`src/rtl/drawer_seq_ctrl.sv`:
```
// Drawer phase sequencer: LOAD pixel pairs -> settle -> COMPARE sweep -> settle -> DRAW frames; all outputs registered (1-cycle latency).
// Backpressure: pix_ready_o only in LOAD until the last beat. Optional DRAWER_SEQ_ABORT_EN adds abort_i (returns to IDLE).
module drawer_seq_ctrl #(
    parameter int NUM_PIXELS = 307200,
    parameter int ADDR_W     = 19,
    parameter int CMP_PITCH  = 4,
    parameter int SETTLE     = 5,
    parameter int FRAMES     = 1
) (
    input  logic              clk50_i,
    input  logic              reset_i,
    input  logic              start_i,
`ifdef DRAWER_SEQ_ABORT_EN
    input  logic              abort_i,
`endif
    input  logic              pix_valid_i,
    output logic              pix_ready_o,
    input  logic [23:0]       pix_d1_i,
    input  logic [23:0]       pix_d2_i,
    input  logic              frame_end_i,
    output logic [ADDR_W-1:0] address_o,
    output logic              wren1_o,
    output logic              wren2_o,
    output logic              wren3_o,
    output logic [23:0]       data1_o,
    output logic [23:0]       data2_o,
    output logic              enable_o,
    output logic              busy_o,
    output logic              done_o
);

    localparam int PITCH_W = $clog2(CMP_PITCH);
    localparam int SET_W   = $clog2(SETTLE + 1);
    localparam logic [ADDR_W-1:0]  LAST_ADDR  = ADDR_W'(NUM_PIXELS - 1);
    localparam logic [PITCH_W-1:0] PITCH_LAST = PITCH_W'(CMP_PITCH - 1);
    localparam logic [SET_W-1:0]   SET_LAST   = SET_W'(SETTLE);

    typedef enum logic [2:0] {
        S_IDLE, S_LOAD, S_GAP1, S_COMPARE, S_GAP2, S_DRAW, S_DONE
    } state_t;

    state_t              state_q, state_d;
    logic [ADDR_W-1:0]   address_q, address_d;
    logic [ADDR_W-1:0]   beat_q, beat_d;
    logic [PITCH_W-1:0]  pitch_q, pitch_d;
    logic [SET_W-1:0]    gap_q, gap_d;
    logic [31:0]         frm_q, frm_d;
    logic [23:0]         data1_q, data1_d, data2_q, data2_d;
    logic                wren12_q, wren12_d;
    logic                wren3_q, wren3_d;
    logic                enable_q, enable_d;
    logic                ready_q, ready_d;
    logic                busy_q, busy_d;
    logic                done_q, done_d;
    logic                beat;

    assign beat = pix_valid_i & ready_q;

    always_comb begin
        state_d   = state_q;
        address_d = address_q;
        beat_d    = beat_q;
        pitch_d   = pitch_q;
        gap_d     = gap_q;
        frm_d     = frm_q;
        data1_d   = data1_q;
        data2_d   = data2_q;
        wren12_d  = 1'b0;

        case (state_q)
            S_IDLE, S_DONE: begin
                if (start_i) begin
                    state_d   = S_LOAD;
                    address_d = '0;
                    beat_d    = '0;
                    pitch_d   = '0;
                    gap_d     = '0;
                    frm_d     = '0;
                end
            end
            S_LOAD: begin
                if (beat) begin
                    address_d = beat_q;
                    data1_d   = pix_d1_i;
                    data2_d   = pix_d2_i;
                    wren12_d  = 1'b1;
                    if (beat_q == LAST_ADDR) begin
                        state_d = S_GAP1;
                        gap_d   = '0;
                    end else begin
                        beat_d = beat_q + 1'b1;
                    end
                end
            end
            // First GAP1 cycle still shows the final write, so the count starts at 0.
            S_GAP1: begin
                if (gap_q == SET_LAST) begin
                    state_d   = S_COMPARE;
                    address_d = '0;
                    pitch_d   = '0;
                end else begin
                    gap_d = gap_q + 1'b1;
                end
            end
            S_COMPARE: begin
                if (pitch_q == PITCH_LAST) begin
                    pitch_d = '0;
                    if (address_q == LAST_ADDR) begin
                        state_d   = S_GAP2;
                        address_d = '0;
                        gap_d     = SET_W'(1);
                    end else begin
                        address_d = address_q + 1'b1;
                    end
                end else begin
                    pitch_d = pitch_q + 1'b1;
                end
            end
            S_GAP2: begin
                if (gap_q == SET_LAST) begin
                    state_d   = S_DRAW;
                    address_d = '0;
                    frm_d     = '0;
                end else begin
                    gap_d = gap_q + 1'b1;
                end
            end
            S_DRAW: begin
                if (frame_end_i) begin
                    if (FRAMES != 0 && (frm_q + 32'd1) == FRAMES) begin
                        state_d = S_DONE;
                    end else begin
                        frm_d = frm_q + 32'd1;
                    end
                end
            end
            default: state_d = S_IDLE;
        endcase

`ifdef DRAWER_SEQ_ABORT_EN
        // Abort outranks everything decided above, including a beat this cycle.
        if (abort_i && state_q != S_IDLE) begin
            state_d   = S_IDLE;
            address_d = '0;
            beat_d    = '0;
            pitch_d   = '0;
            gap_d     = '0;
            frm_d     = '0;
            data1_d   = '0;
            data2_d   = '0;
            wren12_d  = 1'b0;
        end
`endif

        ready_d  = (state_d == S_LOAD);
        wren3_d  = (state_d == S_COMPARE);
        enable_d = (state_d == S_DRAW);
        done_d   = (state_d == S_DONE);
        busy_d   = (state_d != S_IDLE) && (state_d != S_DONE);
    end

    always_ff @(posedge clk50_i) begin
        if (reset_i) begin
            state_q   <= S_IDLE;
            address_q <= '0;
            beat_q    <= '0;
            pitch_q   <= '0;
            gap_q     <= '0;
            frm_q     <= '0;
            data1_q   <= '0;
            data2_q   <= '0;
            wren12_q  <= 1'b0;
            wren3_q   <= 1'b0;
            enable_q  <= 1'b0;
            ready_q   <= 1'b0;
            busy_q    <= 1'b0;
            done_q    <= 1'b0;
        end else begin
            state_q   <= state_d;
            address_q <= address_d;
            beat_q    <= beat_d;
            pitch_q   <= pitch_d;
            gap_q     <= gap_d;
            frm_q     <= frm_d;
            data1_q   <= data1_d;
            data2_q   <= data2_d;
            wren12_q  <= wren12_d;
            wren3_q   <= wren3_d;
            enable_q  <= enable_d;
            ready_q   <= ready_d;
            busy_q    <= busy_d;
            done_q    <= done_d;
        end
    end

    assign pix_ready_o = ready_q;
    assign address_o   = address_q;
    assign wren1_o     = wren12_q;
    assign wren2_o     = wren12_q;
    assign wren3_o     = wren3_q;
    assign data1_o     = data1_q;
    assign data2_o     = data2_q;
    assign enable_o    = enable_q;
    assign busy_o      = busy_q;
    assign done_o      = done_q;

endmodule

```
`config.mk`:
```
export PLATFORM = asap7
export DESIGN_NAME = drawer_seq_ctrl
export DESIGN_NICKNAME = d
export VERILOG_FILES = /design/src/rtl/drawer_seq_ctrl.sv
export SDC_FILE = /design/constraint.sdc
export NUM_CORES = 1
export LEC_CHECK = 0
export BUFFER_PORTS_ARGS = -buffer_cell BUFx2_ASAP7_75t_R
export CAP_MARGIN = 30
export CORE_ASPECT_RATIO = 1.4
export CORE_MARGIN = 2
export CORE_UTILIZATION = 58
export CORNER = BC
export DETAILED_ROUTE_END_ITERATION = 12
export GPL_TIMING_DRIVEN = 0
export MAX_ROUTING_LAYER = M5
export PLACE_DENSITY = 0.82
export SLEW_MARGIN = 30
export SYNTH_ARGS = -nofsm -noshare
export SYNTH_HDL_FRONTEND = slang
export SYNTH_SLANG_ARGS = --single-unit
```
`constraint.sdc`:
```
# times in ps, capacitances in fF
create_clock -name clk50_i -period 420 [get_ports clk50_i]
set_clock_uncertainty 10 [all_clocks]
set_input_delay 42 -clock clk50_i [delete_from_list [all_inputs] [get_ports clk50_i]]
set_output_delay 42 -clock clk50_i [all_outputs]
set_load 5 [all_outputs]
```
==> results.ini <==
[outcome]
status=finished clean

[global_route]
grt_max_degree=17
grt_util_all_layers=0.141
grt_pass1_vias=8326
overflow=0
grt_pass1_wl_um=4180

[sta]
finalSetupViolCount=0
period_share=0.832
rsz0062_at_grt=no
hold_ws_ps=2.57
tightest_slew_ps=64.1
max_freq_mhz=2860
min_period_ps=349
hold_violations=0
setup_ws_ps=70.7
setup_tns_ps=0
slew_headroom=0.800
drv_slew=0

[power]
power_frac_seq=0.403
peakVddDrop_uv=5810
leakage_nw=85.2
p_per_area_nw_per_um2=9450
intPower_w=0.000893
comb_power_share=0.139
p_switching_w=0.000340
clockPowerShare=0.458
switching_share=0.276

[cts]
cts_tree=done
postCtsSetupBuffers=0
clock-sinks=132
insertion_delay_ps=64
cts.path.max_buffers=2
cts_buffers=17
clkTransAtPathRegs_ps=13
htree_num_levels=4
cts_root_buffer=BUFx4

[run]
cap_violations=0

[hold_path]
hold_start=pix_d2_i[17]
hold_path_depth=3
hold_path_class=input pin to register
hold_path_end=data2_o[17]

[worst_setup_path]
cpLargestDelayFamily=simple AND/OR/NAND/NOR gates
path_max_fanout=7
cp_cell_sequence=OR5x1 -> OR3x2 -> OR4x1 -> OR5x1 -> AO221x1 -> OR5x1 -> OA21x2 -> OA221x2
startpoint=frm_q[6]
cpMostUsedCell=OR5x1
start_kind=register
arrival_ps=397
critPathSlowestCell=DFFHQNx1
worstSetupPathType=register to register
r2r_setup_slack_ps=71
r2r-start=frm_q[6]
cp.buffers_inverters=0
r2r_end=busy_o
crit_path_max_incr_delay_ps=51
required_ps=467
end_kind=register
worstRegToRegCells=8

[yosys]
ys_async_sr_fraction=0
syn-num-nets=909
yosysMostFrequentCell=DFFHQNx1
synthesis.area_um2=105
ys_seq_area_frac=0.366
synth_largest_area_cell=DFFHQNx1
yosys-top-cells-area=DFFHQNx1 (37%), AO21x1 (6.6%), OA211x2 (6.5%)
syn_inst=856
ys_warn_count=1
postSynthAreaPerCell_um2=0.123
synth_commonest_cells=DFFHQNx1 (132), INVx1 (120), AO21x1 (80), OA211x2 (59), BUFx2 (56)
synth_top_area_frac=0.366
yosysUniqueCellTypes=37
synthFlopType=DFFHQNx1
synth_seq_cells=132

[floorplanning]
die_x_um=15.4
core_um2=177
io_pins=127
die_area_um2=307
start_util=0.596
fp-row-count=58
dieHeight_um=19.9

[detailed_routing]
dr.max_layer_used=M5
wl_m3_um=1600
routedWlPerCell_um=2.34
wl_m2_um=820
drc=0
m4WireLength_um=247
wl_um=2840
postRouteAntennaNets=0
drtIter0Drc=247
vias=9194
vias_per_cell=7.57
first_pass_iters=4

[layout]
finalCoreUtilization=0.739
syn2layout_area_growth_pct=24.0
antenna_cells=0
nNetsFinal=1138
drive_gt1_frac=0.423

[placed_design]
portBuffers=125
place_ws_ps=73.1
dp_hpwl_um=2030
finalWeightedCongestion=0.609

worst max-delay path by stage:
stage	cells past startpoint	slack, ps	to
2_1_floorplan	8	90	busy_o
3_3_place_gp	8	73	busy_o
3_5_place_dp	8	73	busy_o
4_1_cts	8	72	busy_o
5_1_grt	8	65	busy_o
6_report	8	71	busy_o
through the flow:
stage          cell area (µm²)  power (W)  std cells
6_report                   131    0.00123       1214
4_1_cts                    128    0.00123       1185
2_1_floorplan              105   0.000624        856
5_1_grt                    131    0.00126       1214
3_3_place_gp               118   0.000662       1097
3_5_place_dp               118   0.000663       1097
worst min-delay path, cell delays in order:
cell and delay (ps):
BUFx2 11, BUFx2 12, OA211x2 21
repair_timing:
item / 4_1_cts / 5_1_grt
resized for setup: 0 / 0
endpoints found under the hold margin: 52 / 29
hold buffers: 56 / 29
per-layer routing:
layer / global-route usage / vias up
M1: - / 3472
M2: 0.193 / 4901
M3: 0.253 / 664
M4: 0.0272 / 157
M5: 0.0458 / 0
M6: - / 0
M7: - / -
power by group through the flow:
stage          Clock [W]  Combinational (W)  Sequential, W
2_1_floorplan          0           0.000112       0.000512
3_3_place_gp           0           0.000150       0.000513
3_5_place_dp           0           0.000151       0.000513
4_1_cts         0.000565           0.000163       0.000498
5_1_grt         0.000582           0.000176       0.000498
6_report        0.000565           0.000171       0.000497
flip-flops by register name, summed over array words and instances, names as in the netlist:
name,cells
state_q,3
data1_o,24
enable_o,1
wren1_o,1
wren3_o,1
pix_ready_o,1
data2_o,24
frm_q,32
done_o,1
beat_q,19
pitch_q,2
busy_o,1
address_o,19
gap_q,3
area by class of cell:
class,count,area [µm²]
multi-input cells,545,57.1
fillers,895,46.2
flip-flops and latches,132,38.5
repair buffers,210,15.3
inverters,120,5.25
clock buffers,20,4.48
plain buffers,59,4.46
well taps,116,3.38
clock inverters,12,2.11
cell families (layout without fill, tap and decap cells):
logic type / after synthesis / in the layout / synth area share
buf+inv: 179 / 421 / 0.0923
compound gates: 263 / 263 / 0.280
simple gates: 268 / 268 / 0.241
flops: 132 / 132 / 0.366
xor+xnor: 14 / 14 / 0.0213
layout by cell type, fill, tap and decap left out, types with 3 or more instances in the layout:
cell and count:
AOI211x1 3, OR2x2 19, AOI21x1 20, INVx5 5
BUFx2 266, AND4x1 9, OA211x2 59, OR3x1 39
OA33x2 3, NAND3x1 5, AND2x2 21, AND3x1 32
DFFHQNx1 132, NOR2x1 45, AO22x1 9, AO32x1 9
NAND2x1 42, OAI21x1 15, OAI22x1 9, BUFx10 16
INVx1 120, AO21x1 80, AO31x2 4, OR5x1 17
OA21x2 39, OR4x1 31, XOR2x2 4, NOR3x1 5
AO221x1 6, XNOR2x2 10
No activity file was read; power rests on OpenSTA's default activity.
